## config.mk

```make
export PLATFORM = ihp-sg13g2
export DESIGN_NAME = apb_completer
export DESIGN_NICKNAME = d
export VERILOG_FILES = /design/src/rtl/apb_pkg.sv /design/src/rtl/apb_regfile.sv /design/src/rtl/apb_completer.sv
export SDC_FILE = /design/constraint.sdc
export NUM_CORES = 1
export LEC_CHECK = 0
export BUFFER_PORTS_ARGS = -buffer_cell sg13g2_buf_2
export CORE_MARGIN = 17
export CORE_UTILIZATION = 56
export CTS_CLUSTER_DIAMETER = 60
export DETAILED_ROUTE_END_ITERATION = 8
export GPL_TIMING_DRIVEN = 0
export PLACE_DENSITY = 0.88
export SLEW_MARGIN = 5
export SYNTH_ARGS = -nofsm -noshare
export SYNTH_HDL_FRONTEND = slang
export SYNTH_HIERARCHICAL = 1
export SYNTH_SLANG_ARGS = --single-unit
```

## constraint.sdc

```tcl
create_clock -name clk -period 1.88 [get_ports clk]
set_input_delay 0.094 -clock clk [delete_from_list [all_inputs] [get_ports clk]]
set_output_delay 0.094 -clock clk [all_outputs]
set_load 0.02 [all_outputs]
```

## src/rtl/apb_pkg.sv

```systemverilog
// Shared types and helpers for the APB completer: FSM state encoding,
// word size and the address legality check.
package apb_pkg;

    typedef enum logic {
        IDLE   = 1'b0,
        ACCESS = 1'b1
    } apb_state_e;

    localparam int unsigned APB_WORD_BYTES = 4;

    // An address is illegal when it is not word aligned or falls past the
    // last implemented register.
    function automatic logic addr_is_err(input logic [31:0] addr,
                                         input int unsigned num_regs);
        return (addr[1:0] != 2'b00) ||
               (addr >= 32'(APB_WORD_BYTES * num_regs));
    endfunction

endpackage

```

## src/rtl/apb_regfile.sv

```systemverilog
// Register storage behind the APB completer: one write port, a registered
// one-hot write strobe and the flattened register contents.
module apb_regfile
    import apb_pkg::*;
#(
    parameter int DATA_W   = 32,
    parameter int NUM_REGS = 4,
    parameter int IDX_W    = $clog2(NUM_REGS)
) (
    input  logic                         clk,
    input  logic                         reset,
    input  logic                         i_we,
    input  logic [IDX_W-1:0]             i_idx,
    input  logic [DATA_W-1:0]            i_data,
    output logic [NUM_REGS*DATA_W-1:0]   o_regs,
    output logic [NUM_REGS-1:0]          o_wr_stb
);

    generate
        for (genvar gi = 0; gi < NUM_REGS; gi++) begin : g_reg
            logic [DATA_W-1:0] r_reg;
            logic              r_stb;
            logic              w_hit;

            assign w_hit = i_we && (i_idx == IDX_W'(gi));

            // Load the register on a committed write and pulse its strobe
            // in the cycle the new value becomes visible.
            always_ff @(posedge clk) begin
                if (reset) begin
                    r_reg <= '0;
                    r_stb <= 1'b0;
                end else begin
                    r_stb <= w_hit;
                    if (w_hit) begin
                        r_reg <= i_data;
                    end
                end
            end

            assign o_regs[gi*DATA_W +: DATA_W] = r_reg;
            assign o_wr_stb[gi]                = r_stb;
        end
    endgenerate

endmodule

```

## src/rtl/apb_completer.sv

```systemverilog
// APB completer: captures the setup phase, inserts WAIT_CYCLES wait states,
// decodes the captured address and commits reads/writes to apb_regfile.
module apb_completer
    import apb_pkg::*;
#(
    parameter int DATA_W      = 32,
    parameter int ADDR_W      = 8,
    parameter int NUM_REGS    = 4,
    parameter int WAIT_CYCLES = 2
) (
    input  logic                         clk,
    input  logic                         reset,
    input  logic                         psel_i,
    input  logic                         penable_i,
    input  logic                         pwrite_i,
    input  logic [ADDR_W-1:0]            paddr_i,
    input  logic [DATA_W-1:0]            pwdata_i,
    output logic                         pready_o,
    output logic [DATA_W-1:0]            prdata_o,
    output logic                         pslverr_o,
    output logic [NUM_REGS*DATA_W-1:0]   regs_o,
    output logic [NUM_REGS-1:0]          wr_stb_o
);

    localparam int IDX_W = $clog2(NUM_REGS);
    localparam int CNT_W = (WAIT_CYCLES > 0) ? $clog2(WAIT_CYCLES + 1) : 1;

    apb_state_e          r_state;
    logic [CNT_W-1:0]    r_cnt;
    logic [ADDR_W-1:0]   r_addr;
    logic                r_write;
    logic [DATA_W-1:0]   r_wdata;

    logic                w_err;
    logic [IDX_W-1:0]    w_idx;
    logic                w_done;
    logic                w_we;
    logic [DATA_W-1:0]   w_reg_arr [NUM_REGS];

    // Decode always works on the captured address, never the live bus.
    assign w_err  = addr_is_err(32'(r_addr), NUM_REGS);
    assign w_idx  = r_addr[2 +: IDX_W];
    assign w_done = (r_state == ACCESS) && psel_i && penable_i && (r_cnt == '0);
    assign w_we   = w_done && r_write && !w_err;

    // Response is only driven in the completing cycle; otherwise all zero.
    assign pready_o  = w_done;
    assign pslverr_o = w_done && w_err;
    assign prdata_o  = (w_done && !r_write && !w_err) ? w_reg_arr[w_idx] : '0;

    // Transfer sequencing: capture on setup, count wait states, finish or abort.
    always_ff @(posedge clk) begin
        if (reset) begin
            r_state <= IDLE;
            r_cnt   <= '0;
            r_addr  <= '0;
            r_write <= 1'b0;
            r_wdata <= '0;
        end else begin
            case (r_state)
                IDLE: begin
                    // psel with penable already high is not a setup phase.
                    if (psel_i && !penable_i) begin
                        r_addr  <= paddr_i;
                        r_write <= pwrite_i;
                        r_wdata <= pwdata_i;
                        r_cnt   <= CNT_W'(WAIT_CYCLES);
                        r_state <= ACCESS;
                    end
                end
                ACCESS: begin
                    if (!psel_i) begin
                        r_state <= IDLE;
                    end else if (penable_i) begin
                        if (r_cnt != '0) begin
                            r_cnt <= r_cnt - 1'b1;
                        end else begin
                            r_state <= IDLE;
                        end
                    end
                end
                default: r_state <= IDLE;
            endcase
        end
    end

    apb_regfile #(
        .DATA_W   (DATA_W),
        .NUM_REGS (NUM_REGS),
        .IDX_W    (IDX_W)
    ) u_regfile (
        .clk      (clk),
        .reset    (reset),
        .i_we     (w_we),
        .i_idx    (w_idx),
        .i_data   (r_wdata),
        .o_regs   (regs_o),
        .o_wr_stb (wr_stb_o)
    );

    // Per-register view of the flattened contents for read muxing.
    generate
        for (genvar gi = 0; gi < NUM_REGS; gi++) begin : g_rd
            assign w_reg_arr[gi] = regs_o[gi*DATA_W +: DATA_W];
        end
    endgenerate

endmodule

```

==> impl.org, run 1 <==
** Routing
- Total number of vias :: around 8,300
- Average routed wire per standard cell :: between 30 and 40 µm
- Metal4 Wirelength :: 3040 µm
- The routed design uses approximately 19,000 µm of Metal3 wire.
- Number of vias per cell :: 5.90
- Highest metal layer with signal wires :: Metal5
- The pre-antenna-repair detailed-routing pass consisted of 4 iterations.
- In the routed design, unresolved DRC markers number 0.
- The detailed router put a total of between 20,000 and 25,000 µm of wire on Metal2.
- Total wire length :: roughly 46,000 µm
- The detail route stage leaves a number of antenna-violating nets equal to 0.
- Drt initial violations :: around 580

** Worst hold path
- In this run the worst hold path is classified as primary input to register.

** Yosys
- After synthesis, the mean cell area works out to approximately 20 µm².
- Number of storage elements in the synthesis netlist :: around 180
- Warning count from the yosys run :: 4
- The netlist uses 31 different library cells.
- Cell Area, Synth :: between 15,000 and 20,000 µm²
- Sequential cells were found to cover between 50 and 60% of the synthesized design area.
- Post-synthesis instance total :: approximately 840

** Worst setup path
- Maximum fanout encountered on the critical timing path :: 8
- Path type of the worst setup path :: register to register
- Data arrival, critical path :: 2.05 ns
- Together, buffers and inverters on the worst path number 6.
- Crit path required time :: about 2.1 ns
- Max incr delay on CP :: approximately 0.21 ns
- On the critical path, the stage with the largest delay is an instance of sg13g2_buf_1.
- STA classifies the critical path startpoint as a register.
- On the critical path the largest part of the delay comes from buffers and inverters.
- Walking the worst path, the cells encountered are buf_2, buf_1, nand3_1, nor3_2, buf_8, and3_1, buf_2, buf_4, buf_1, nand2_1, a21oi_1.
- The worst setup path is captured at a register.

** Global routing
- Number of global-route vias before repair :: 8,252
- Global-route wire length before repair :: 66,100 µm
- Maximum number of pins on one net before global-route repair :: 17
- Number of antenna violations at the first check in global routing :: 0
- Global routing used 14.1% of the available tracks across all layers.
- Residual overflow from global routing :: 0

** CTS
- Number of clock sinks :: 176
- TritonCTS created 49 clock buffers.
- The tree is rooted in a sg13g2_buf_8.
- Clock tree from TritonCTS :: built
- For the worst-skew pair, the clock arrives at the later sink with an insertion delay of around 0.38 ns.
- Clock input transition at the sequential cells of the worst setup and hold paths :: ~0.030 ns
- The H-tree generated during clock tree synthesis spans 5 levels.
- Largest buffer count on any clock path :: 3

** STA
- The final number of max-transition violations was 0.
- The number of max-fanout violations in the final report is 1.
- Period utilization :: approximately 97%
- The smallest clock period supported by the final layout is computed as between 1.5 and 2 ns.
- Slew Limit Headroom :: 83.2%
- Across the routed clock network, the largest skew measured is slightly above 0.008 ns.
- Max Fclk :: between 500 and 600 MHz
- Transition time of the tightest slew-check pin :: between 0.4 and 0.5 ns
- Hold Vio Cnt, Final :: 0
- Setup violations remaining at the end of the flow were counted as 0.

** Power
- The clock network accounts for about 40% of the total power.
- Net switching is about 17% of the power.
- Share of power burned in combinational logic :: around 5.7%
- The share of total power dissipated in sequential elements is between 50% and 60%.
- Internal power comes to between 7 and 8 mW.
- For this design the static power due to leakage is approximately 600 nW.
- Power spread over the standard cell area amounts to 418 nW/µm².
- In this run the power spent charging and discharging nets is around 1.6 mW.
- The worst-case IR drop observed on VDD is 8.41 mV.

** Layout
- The number of antenna diodes in the final layout is 0.
- The register with the most flip-flops in the layout has about 130 of them.
- From synthesis to final layout, the design area changed by 36.2%.
- The final layout contains between 1,000 and 1,500 nets.
- After routing the design area is around 23,000 µm².
- FILL cells :: approximately 1,100
- Total area of multi-input combinational cells :: 6870 µm²
- Number of standard cells in the layout, taps in and fillers out :: 1,405
- Fraction of layout cells with a size suffix above 1 :: between 20 and 30%
- Across the whole layout, storage elements account for between 8000 and 9000 µm².

** Place
- In this run the cell area measured after placement is 20,400 µm².
- HPWL Detailed :: about 33,000 µm
- Buffers added on ports :: between 200 and 250
- Final GP Congestion :: 0.562
- In this run, placement finished with an instance count of roughly 1,300.

** Die
- During tapcell insertion the tool placed 0 well taps.
- After floorplanning, the core was sized to cover 29,300 µm².
- Count of boundary I/O pins :: roughly 210
- The die covers approximately 43,000 µm².
- Die Y :: 207 µm
- Std-Cell Rows :: 45
- From left edge to right edge, the die measures approximately 210 µm.
- Starting density of the core :: between 50% and 60%

** Run status
- Violated checks :: max-fanout violations
- The flow ran to the end, but the final reports show violations.

** Run
- Max-cap viol count :: 0
## final cells by class
cell class / instances / share of cell area (%)
clock buffers: 49 / 6.60
flip-flops and latches: 176 / 37.8
plain buffers: 81 / 4.49
inverters: 37 / 0.884
repair buffers: 327 / 14.1
clock inverters: 16 / 0.382
tie cells: 176 / 5.60
multi-input cells: 543 / 30.2
## metrics by stage
stage / power [mW] / setup WS [ns] / hold WS [ns] / setup TNS (ns) / utilization, %
after floorplan: 5.48 / 0.478 / 0.165 / 0 / -
after global placement: 5.60 / 0.0931 / 0.272 / 0 / 67.9
after detailed placement: 5.64 / -0.226 / 0.267 / -5.23 / 69.5
after CTS: 9.47 / 0.0139 / 0.0435 / 0 / 77.5
after global routing: 9.72 / -0.00283 / 0.0542 / -0.00283 / 77.8
final: 9.54 / 0.0585 / 0.0623 / 0 / 77.8
## cell usage in the layout (no fill, tap or decap)
cell type / count
sg13g2_nand2_1: 65
sg13g2_nand3b_1: 1
sg13g2_nor2_2: 1
sg13g2_nand4_1: 1
sg13g2_nand3_1: 43
sg13g2_dfrbpq_1: 176
sg13g2_a22oi_1: 1
sg13g2_a221oi_1: 1
sg13g2_buf_16: 16
sg13g2_nand2b_2: 1
sg13g2_nor2b_1: 131
sg13g2_tiehi: 176
sg13g2_mux2_2: 2
sg13g2_nor3_2: 31
sg13g2_a21oi_1: 74
sg13g2_buf_1: 91
sg13g2_nand2_2: 2
sg13g2_nand2b_1: 6
sg13g2_mux2_1: 94
sg13g2_and2_2: 1
sg13g2_or2_1: 1
sg13g2_a21o_1: 1
sg13g2_mux4_1: 32
sg13g2_buf_8: 54
sg13g2_buf_4: 11
sg13g2_inv_1: 53
sg13g2_buf_2: 240
sg13g2_nor2_1: 4
sg13g2_dlygate4sd3_1: 45
sg13g2_o21ai_1: 44
sg13g2_nor4_2: 1
sg13g2_nor3_1: 4
sg13g2_and3_1: 1
## kinds of logic (layout without fill, tap and decap cells)
logic type,after synthesis,count (layout),share of synthesized area [%]
other,2,176,0.0867
buffers and inverters,118,510,7.32
muxes,128,128,17.7
AOI/OAI and AO/OA,121,121,6.62
and+or+nand+nor,294,294,16.7
DFF,176,176,51.5
## power by group through the flow
stage	Combinational (mW)	Clock, mW	Sequential, mW
3_3_place_gp	0.414	0	5.18
5_1_grt	0.573	4.01	5.14
2_1_floorplan	0.298	0	5.18
3_5_place_dp	0.452	0	5.19
4_1_cts	0.515	3.81	5.14
6_report	0.539	3.85	5.14
## synth_stat cells
| master | number | area, µm² |
|---|---|---|
| sg13g2_a21o_1 | 1 | 12.7 |
| sg13g2_a21oi_1 | 74 | 671 |
| sg13g2_a221oi_1 | 1 | 14.5 |
| sg13g2_a22oi_1 | 1 | 10.8 |
| sg13g2_and2_2 | 1 | 10.9 |
| sg13g2_and3_1 | 1 | 12.7 |
| sg13g2_buf_1 | 26 | 189 |
| sg13g2_buf_2 | 25 | 227 |
| sg13g2_buf_4 | 11 | 160 |
| sg13g2_buf_8 | 19 | 448 |
| sg13g2_dfrbpq_1 | 176 | 8620 |
| sg13g2_inv_1 | 37 | 201 |
| sg13g2_mux2_1 | 94 | 1710 |
| sg13g2_mux2_2 | 2 | 39.9 |
| sg13g2_mux4_1 | 32 | 1220 |
| sg13g2_nand2_1 | 65 | 472 |
| sg13g2_nand2_2 | 2 | 21.8 |
| sg13g2_nand2b_1 | 6 | 54.4 |
| sg13g2_nand2b_2 | 1 | 14.5 |
| sg13g2_nand3_1 | 43 | 390 |
| sg13g2_nand3b_1 | 1 | 12.7 |
| sg13g2_nand4_1 | 1 | 10.9 |
| sg13g2_nor2_1 | 4 | 29.0 |
| sg13g2_nor2_2 | 1 | 10.9 |
| sg13g2_nor2b_1 | 131 | 1190 |
| sg13g2_nor3_1 | 4 | 36.3 |
| sg13g2_nor3_2 | 31 | 506 |
| sg13g2_nor4_2 | 1 | 21.8 |
| sg13g2_o21ai_1 | 44 | 399 |
| sg13g2_or2_1 | 1 | 9.07 |
| sg13g2_tiehi | 2 | 14.5 |
## worst paths after layout
path / slack, ns / from / end / depth (start not counted)
worst max-delay path: 0.06 / r_state / u_regfile/g_reg[3].r_reg[24] / 11
worst min-delay path: 0.06 / reset / u_regfile/g_reg[1].r_reg[23] / 4
worst max register to register: 0.06 / r_state / u_regfile/g_reg[3].r_reg[24] / 11
worst min register to register: 0.31 / r_wdata[15] / u_regfile/g_reg[3].r_reg[15] / 2
## per-layer routing
layer	track usage [%]	vias to the layer above
Metal4	1.64	11
Metal3	20.2	375
Metal2	36.3	3918
Metal5	0.0660	-
Metal1	-	3983
## worst register-to-register path, stage delays in order, from the launching register on
cell and delay, ns:
sg13g2_dfrbpq_1 0.19, sg13g2_buf_2 0.10, sg13g2_buf_1 0.19, sg13g2_nand3_1 0.16, sg13g2_nor3_2 0.12, sg13g2_buf_8 0.11
sg13g2_and3_1 0.11, sg13g2_buf_2 0.12, sg13g2_buf_4 0.12, sg13g2_buf_1 0.21, sg13g2_nand2_1 0.10, sg13g2_a21oi_1 0.14
## timing repair
action                     CTS  global route
hold endpoints to repair    43             0
pin swaps                    2             2
hold buffers                45             0
resized for setup            3             3
gates cloned                 0             0
setup buffers                2             4
setup endpoints to repair   72           107
(Power assumes the default switching activity.)
==> inputs of run 2 (changes only) <==
--- a/config.mk
+++ b/config.mk
@@ -7,13 +7,13 @@
 export LEC_CHECK = 0
 export BUFFER_PORTS_ARGS = -buffer_cell sg13g2_buf_2
 export CORE_MARGIN = 17
-export CORE_UTILIZATION = 56
+export CORE_UTILIZATION = 55
 export CTS_CLUSTER_DIAMETER = 60
 export DETAILED_ROUTE_END_ITERATION = 8
 export GPL_TIMING_DRIVEN = 0
-export PLACE_DENSITY = 0.88
+export PLACE_DENSITY = 0.87
+export SETUP_SLACK_MARGIN = 0.2
 export SLEW_MARGIN = 5
 export SYNTH_ARGS = -nofsm -noshare
 export SYNTH_HDL_FRONTEND = slang
-export SYNTH_HIERARCHICAL = 1
 export SYNTH_SLANG_ARGS = --single-unit
==> run 2 against run 1 <==
Against the previous run:
- the flow still finishes with violations (max-fanout violations)
- maximum frequency is 12% higher
- clock skew hardly changed
- worst hold slack better by 0.053 ns
- critical endpoint is now prdata_o[19]
- largest power group unchanged
==> impl.org, run 2 <==
** Run status
- The flow ran to the end, but the final reports show violations.
- The checks that failed: max-fanout violations.

** Run
- Max-cap viol count :: 0

** Layout
- The register with the most flip-flops in the layout has 128 of them.
- Commonest cells after routing, fill and taps aside :: sg13g2_buf_2 (226), sg13g2_tiehi (176), sg13g2_dfrbpq_1 (174), sg13g2_nor2b_1 (162), sg13g2_mux2_1 (128)
- Once layout is done, the placed cells without fillers occupy ~22,000 µm².
- Leading cell type in the layout, fill and taps excluded :: sg13g2_buf_2
- Nets :: 1,343
- Counting the fill cells in the layout gives 1,037.
- The finished layout holds 1,312 standard cells, fillers aside.
- Measured on the finished design, the core utilization comes to between 70% and 80%.
- Antenna fix cells :: 0
- Cells with a size suffix above 1 make up a little under a quarter of the layout.
- From synthesis to final layout, the design area changed by 38.9%.

** Routing
- Dividing the detail-routed via count by the number of cells gives 5.63.
- The first detailed-routing pass ran for 5 iterations.
- For this block, the routed nets add up to approximately 42,000 µm of wire.
- After detailed routing, the average wire length per cell comes to ~32 µm.
- Drt initial violations :: 434
- Remaining number of nets flagged by the antenna check after routing :: 0
- After detailed routing, the number of remaining DRC violations is 0.
- The final route contains around 7,400 vias.

** STA
- Slew Limit Headroom :: a little under 90%
- Worst Hold Margin :: approximately 0.12 ns
- The clock period could shrink to about 1.6 ns.
- The final number of max-transition violations was 0.
- Pins over their fanout limit :: 1
- Setup violations remaining at the end of the flow were counted as 0.
- Transition time of the tightest slew-check pin :: 0.324 ns
- For the final routed database, the setup TNS stands at 0 ns.
- The clock arrives with 0.00777 ns of skew.
- Static timing analysis puts the maximum clock frequency at approximately 620 MHz.
- Setup repair after global routing could not meet its margin everywhere.
- The final critical path takes up between 80% and 90% of the cycle.
- Hold Vio Cnt, Final :: 0
- Slack of the critical path :: 0.256 ns

** Yosys
- Count of cell types in the netlist :: 26
- Synthesis produced ~760 cells.
- Synthesis inferred 176 register bits.
- Most used flip-flop cell after synthesis :: sg13g2_dfrbpq_1
- A synthesized cell averages approximately 21 µm².
- Top post-synthesis cells by area :: sg13g2_dfrbpq_1 (54%), sg13g2_mux2_1 (15%), sg13g2_nor2b_1 (9.2%), sg13g2_mux4_1 (7.7%), sg13g2_nand2_1 (3.8%)
- Sequential cells were found to cover between 50% and 60% of the synthesized design area.
- The commonest cells after synthesis are sg13g2_dfrbpq_1 (176), sg13g2_nor2b_1 (162), sg13g2_mux2_1 (128).
- For this run, the number of Yosys warnings is 1.
- Cell Area, Synth :: 15,900 µm²
- Summed over all instances, the cell type with the most area after synthesis is sg13g2_dfrbpq_1.
- Library cell with the highest instance count after synthesis :: sg13g2_dfrbpq_1
- Post-synth top area share :: 54.2%

** Global routing
- Number of antenna violations at the first check in global routing :: 0
- The number of global-route vias before repair came to about 7,700.
- Global routing consumed, over all layers together, between 10% and 20% of the routing resources.
- Residual overflow from global routing :: 0
- Entering global routing, the biggest net connects 17 pins.
- The first global-routing pass estimated 61,500 µm of wire.

** Place
- Including well taps, the total number of placed cells is 1,197.
- Pre-CTS setup slack :: -0.0407 ns
- Area after DPL :: between 15,000 and 20,000 µm²
- Buffers added on ports :: 207
- Routability-driven placement finished with a final weighted congestion of 0.538.
- HPWL Detailed :: roughly 30,000 µm

** Die
- After floorplanning, the core was divided into 44 placement rows.
- Tap cells :: 0
- Die Footprint :: roughly 42,000 µm²
- Once the floorplan was initialized, standard cells occupied about 56% of the core.
- DIE WIDTH :: 204 µm
- Die Y :: between 200 and 250 µm
- Core area :: 28,200 µm²
- During I/O placement, the number of pins put on the boundary was between 200 and 250.

** Worst setup path
- Buf+Inv Stages, Crit Path :: 5
- STA puts the critical path data arrival time at around 1.5 ns.
- Path type of the worst setup path :: register to primary output
- CP dominant cell by count :: sg13g2_buf_8
- Critical path endpoint category :: primary output
- Maximum fanout encountered on the critical timing path :: 8
- Max incr delay on CP :: about 0.19 ns
- Crit start category :: register
- Walking the worst path, the cells encountered are buf_8, nor2_2, nand4_1, nor4_2, buf_8, buf_8, buf_8, and2_2, buf_8.
- Critical path's top delay family :: simple AND/OR/NAND/NOR gates
- For this design, the slowest cell found on the critical path is sg13g2_nor4_2.
- Crit path required time :: ~1.8 ns

** CTS
- Clock tree from TritonCTS :: built
- CTS Root Buffer Type :: sg13g2_buf_8
- Total CTS buffers :: just under 50
- H-tree depth :: 5
- The tree built by TritonCTS fans out to between 150 and 200 sinks.
- Clock input transition at the sequential cells of the worst setup and hold paths :: 0.03 ns
- Largest buffer count on any clock path :: 3
- For the worst-skew pair, the clock arrives at the later sink with an insertion delay of between 0.3 and 0.4 ns.

** Power
- Worst-case vdd ir drop :: about 5.4 mV
- Power density over the cells :: about 420 nW/µm²
- The internal portion of the total power is about 7.9 mW.
- Design Power :: about 9.4 mW
- The share of total power dissipated in sequential elements is between 50 and 60%.
- Leakage power summed over all cells :: 574 nW
- Switching share of total power :: roughly 16%
- Combinational cells account for roughly 4.6% of the total power.
- Clock network power share :: about two fifths
- Summed over all nets, the switching power comes to roughly 1.5 mW.

** Worst hold path
- Type of the tightest min-delay check :: primary input to register
## run 2: cell count changes in the layout (fill, tap and decap cells not counted), sizes merged, moves of 2 or more
cell	before	now
o21ai	44	4
mux2	96	128
a21oi	74	43
inv	53	21
buf	412	383
nor2b	131	162
nand2b	7	2
nand4	1	5
nand2	67	84
nand3	43	2
nor2	5	7
and2	1	32
nor4	1	3
nor3	35	2
## run 2: worst paths after layout
path | start | cells after the start | slack (ns) | to
setup / recovery | r_cnt[0] | 9 | 0.26 | prdata_o[19]
hold / removal | reset | 3 | 0.12 | r_wdata[3]
setup reg to reg | r_addr[2] | 9 | 0.30 | u_regfile.g_reg[1].r_reg[19]
hold reg to reg | r_wdata[16] | 2 | 0.29 | r_wdata[16]
## run 2: routing by layer
layer,global-route usage (%),wire length [µm],share of wire (%),vias up
Metal5,0,5,0.012,-
Metal3,19.3,17100,41,220
Metal4,0.545,1760,4.2,2
Metal2,35.2,22900,55,3501
Metal1,-,-,-,3665
## run 2: what timing repair did
action | 4_1_cts | 5_1_grt
hold endpoints to repair | 48 | 0
setup endpoints to repair | 56 | 61
gates resized for setup | 33 | 21
pin swaps | 3 | 5
hold buffers | 44 | 0
setup buffers | 3 | 3
## run 2: worst register-to-register path, stage delays in order (launching register included)
cell and delay, ns:
sg13g2_dfrbpq_1 0.18, sg13g2_buf_2 0.12, sg13g2_buf_4 0.16, sg13g2_nand3_1 0.13, sg13g2_nor2_1 0.09, sg13g2_nand3_1 0.09
sg13g2_buf_1 0.18, sg13g2_buf_2 0.14, sg13g2_buf_1 0.20, sg13g2_mux2_1 0.18
## run 2: kinds of logic (layout without fill, tap and decap cells)
family                 count (synthesis)  after routing  synth area share, %
AND/OR/NAND/NOR                      304            304                 16.6
AO/OA/AOI/OAI                         48             48                 2.77
buffers and inverters                 72            448                 4.09
other                                  1            176               0.0456
multiplexers                         160            160                 22.3
flip-flops                           176            176                 54.2
## run 2: layout make-up
class / count / area, µm² / area share, %
inverters: 5 / 27.2 / 0.123
multi-input cells: 512 / 6630 / 30.0
tie cells: 176 / 1280 / 5.78
flip-flops and latches: 176 / 8630 / 39.1
clock buffers: 49 / 1500 / 6.81
repair buffers: 311 / 3290 / 14.9
clock inverters: 16 / 87.1 / 0.394
plain buffers: 67 / 646 / 2.92
## run 2: power by group through the flow
stage                     clock network [mW]  logic, mW  registers (mW)
after CTS                               3.81      0.411            5.14
final                                   3.82      0.432            5.14
after floorplan                            0      0.229            5.17
after detailed placement                   0      0.345            5.18
after global placement                     0      0.317            5.18
after global routing                    3.99      0.468            5.14
==> inputs of run 3 (changes only) <==
--- a/config.mk
+++ b/config.mk
@@ -6,6 +6,7 @@
 export NUM_CORES = 1
 export LEC_CHECK = 0
 export BUFFER_PORTS_ARGS = -buffer_cell sg13g2_buf_2
+export CORE_ASPECT_RATIO = 2
 export CORE_MARGIN = 17
 export CORE_UTILIZATION = 55
 export CTS_CLUSTER_DIAMETER = 60
==> constraint.sdc (replaced) <==
create_clock -name clk -period 1.88 [get_ports clk]
set_input_delay 0 -clock clk [delete_from_list [all_inputs] [get_ports clk]]
set_output_delay 0 -clock clk [all_outputs]
set_load 0.02 [all_outputs]
==> run 3 against run 2 <==
Against the previous run:
- the run still ends with max-fanout violations unresolved
- sequential share of layout area about the same
- critical path depth up 5
- sequential power barely moved
- final cell count is 0.53% higher
- critical path type unchanged
- highest routed layer is now Metal4
==> impl.org, run 3 (synthesized netlist as in run 2, its figures left out) <==
** Layout
- The register with the most flip-flops in the layout has between 100 and 150 of them.
- The library cells used most frequently in the layout, excluding fill and tap cells, are sg13g2_buf_2 (229), sg13g2_tiehi (176), sg13g2_dfrbpq_1 (175), sg13g2_nor2b_1 (162), sg13g2_mux2_1 (128).
- Sequential cell area :: roughly 8600 µm²
- 0 antenna diodes ended up in the layout.
- Total area of multi-input combinational cells :: approximately 6600 µm²
- FILL cells :: 1,079
- Leading cell type in the layout, fill and taps excluded :: sg13g2_buf_2
- Fraction of layout cells with a size suffix above 1 :: about a quarter
- At the end of the flow, the number of nets in the layout was between 1,000 and 1,500.
- Compared with the post-synthesis result, the final layout area differs by 38.9%.

** Die
- Die Y :: approximately 270 µm
- Across the placement rows, the number of tap cells is 0.
- The floorplan step defined a die boundary enclosing about 42,000 µm².
- Std-Cell Rows :: between 60 and 70
- Count of boundary I/O pins :: 211
- Once the floorplan was initialized, standard cells occupied a little under three fifths of the core.
- The total area inside the core boundary comes to ~28,000 µm².
- The die is about 150 µm wide.

** Routing
- Average routed wire per standard cell :: between 30 and 40 µm
- Final routed DRC violation total :: 0
- Across all layers, the routed design uses between 7,000 and 8,000 vias.
- Detailed-router iteration count before antenna repair :: 5
- Drt initial violations :: 566
- Number of vias per cell :: ~5.8
- The routed design has 43,400 µm of wire.
- Remaining number of nets flagged by the antenna check after routing :: 0

** STA
- Final number of max-transition violations :: 0
- Setup repair after global routing could not meet its margin everywhere.
- In this run the tightest slew margin relative to its limit is roughly 86%.
- Post-route minimum period :: approximately 1.7 ns
- Period utilization :: 90.1%
- Worst Hold Margin :: 0.0321 ns
- The number of hold-slack violations in the final timing report was 0.
- Pins over their fanout limit :: 1
- Timing would allow up to roughly 590 MHz.
- Total negative setup slack :: 0 ns
- Transition time of the tightest slew-check pin :: around 0.36 ns
- Setup violations remaining at the end of the flow were counted as 0.
- Skew final :: 0.00416 ns

** Global routing
- Global-route usage over all layers :: 13.4%
- Residual overflow from global routing :: 0
- The number of global-route vias before repair was 7,483.
- Global-route wire length before repair :: a little over 60,000 µm
- Entering global routing, the biggest net connects 17 pins.
- The number of antenna violations at the first check in global routing came to 0.

** Run status
- The checks that failed: max-fanout violations.
- Run status :: finished, violations left

** Worst hold path
- In this run the worst hold path is classified as primary input to register.

** Power
- The internal portion of the total power is 7.87 mW.
- In this run switching power makes up between 10% and 20% of total power.
- For this design the static power due to leakage is between 500 and 600 nW.
- Summed over all nets, the switching power comes to 1.51 mW.
- Power share of the sequential group :: a little over half
- In this run, the clock network consumes slightly above 40% of the power.
- Power density over the cells :: between 400 and 500 nW/µm²
- Design Power :: between 9 and 10 mW
- IR analysis of the VDD net gives a maximum drop of approximately 6.5 mV.
- Combinational logic burns approximately 4.7% of the power.

** CTS
- Counting along the longest clock path gives a buffer depth of 3.
- H-tree depth :: 5
- CTS saw between 150 and 200 sinks.
- CTS Root Buffer Type :: sg13g2_buf_8
- TritonCTS built the clock tree.
- Total CTS buffers :: 49
- Worst-skew pair later-pin latency :: roughly 0.37 ns
- After clock tree synthesis, the clock-pin slew on the worst setup and hold paths is roughly 0.030 ns.

** Place
- HPWL Detailed :: ~32,000 µm
- Final GP Congestion :: roughly 0.56
- Buffers placed on the I/O ports in this run total between 200 and 250.

** Worst setup path
- Crit start category :: register
- The worst setup path is captured at a primary output.
- Among the stages of the critical path, the cell type that occurs most often is sg13g2_buf_1.
- At the worst endpoint, the required time is between 1.5 and 2 ns.
- Critical path's top delay family :: buffers and inverters
- Ordered list of cells on the worst path :: buf_8, buf_4, nand4_1, buf_1, buf_1, buf_1, buf_1, buf_1, buf_1, buf_1, buf_1, buf_1, nor2_1, buf_2
- Maximum fanout encountered on the critical timing path :: 8
- In this design, the stage delay of the slowest critical-path cell is about 0.19 ns.
- Buf+Inv Stages, Crit Path :: 12
- Path type of the worst setup path :: register to primary output
- Data arrives at the worst endpoint at roughly 1.7 ns.
- The slowest stage of the critical path is the sg13g2_dfrbpq_2 cell.

** Run
- Max-cap viol count :: 0
## run 3: metrics by stage
step / area [µm²] / util (%) / std cells / setup WS [ns]
2_1_floorplan: 17200 / - / 936 / 0.733
3_3_place_gp: 19000 / 66.9 / 1143 / 0.369
3_5_place_dp: 19400 / 68.3 / 1196 / 0.00601
4_1_cts: 21900 / 77.0 / 1316 / 0.213
5_1_grt: 22100 / 77.6 / 1319 / 0.0987
6_report: 22100 / 77.6 / 1319 / 0.187
## run 3: worst reg2reg max path, stage by stage, from the launching register on
cell             delay (ns)
sg13g2_dfrbpq_1        0.18
sg13g2_buf_8           0.08
sg13g2_nor2_2          0.06
sg13g2_buf_1           0.09
sg13g2_and3_1          0.16
sg13g2_and3_1          0.14
sg13g2_buf_2           0.12
sg13g2_buf_2           0.13
sg13g2_buf_1           0.28
sg13g2_mux2_1          0.24
## run 3: what timing repair did
| item | CTS | global route |
|---|---|---|
| hold endpoints to repair | 48 | 0 |
| pin swaps | 2 | 6 |
| hold buffers | 44 | 0 |
| endpoints found under the setup margin | 72 | 58 |
| setup buffers | 11 | 2 |
| gates resized for setup | 24 | 21 |
| cloned | 0 | 0 |
## run 3: metal layers
| metal | wire length [µm] | GRT usage (%) |
|---|---|---|
| Metal2 | 24800 | 37.9 |
| Metal3 | 16200 | 17.4 |
| Metal4 | 2310 | 0.703 |
| Metal5 | 0 | 0 |
## run 3: power groups by stage
stage | registers, mW | logic (mW) | clock network (mW)
final | 5.14 | 0.443 | 3.81
after global routing | 5.13 | 0.475 | 3.98
after CTS | 5.13 | 0.420 | 3.80
after detailed placement | 5.18 | 0.356 | 0
after global placement | 5.18 | 0.323 | 0
after floorplan | 5.17 | 0.229 | 0
## run 3: path summary, 6_finish.rpt
| kind | start | endpoint | slack [ns] | cells after the start |
|---|---|---|---|---|
| hold reg to reg | r_addr[0] | r_addr[0] | 0.30 | 2 |
| setup / recovery | r_state | pslverr_o | 0.19 | 14 |
| hold / removal | reset | u_regfile.g_reg[1].r_stb | 0.03 | 4 |
| setup reg to reg | r_cnt[0] | u_regfile.g_reg[3].r_reg[8] | 0.28 | 9 |
## run 3: final cells by class
cell class,instances,area share [%]
clock buffers,49,6.81
flip-flops and latches,176,39.0
inverters,5,0.123
plain buffers,67,2.85
multi-input cells,512,30.0
repair buffers,318,15.0
tie cells,176,5.78
clock inverters,16,0.394
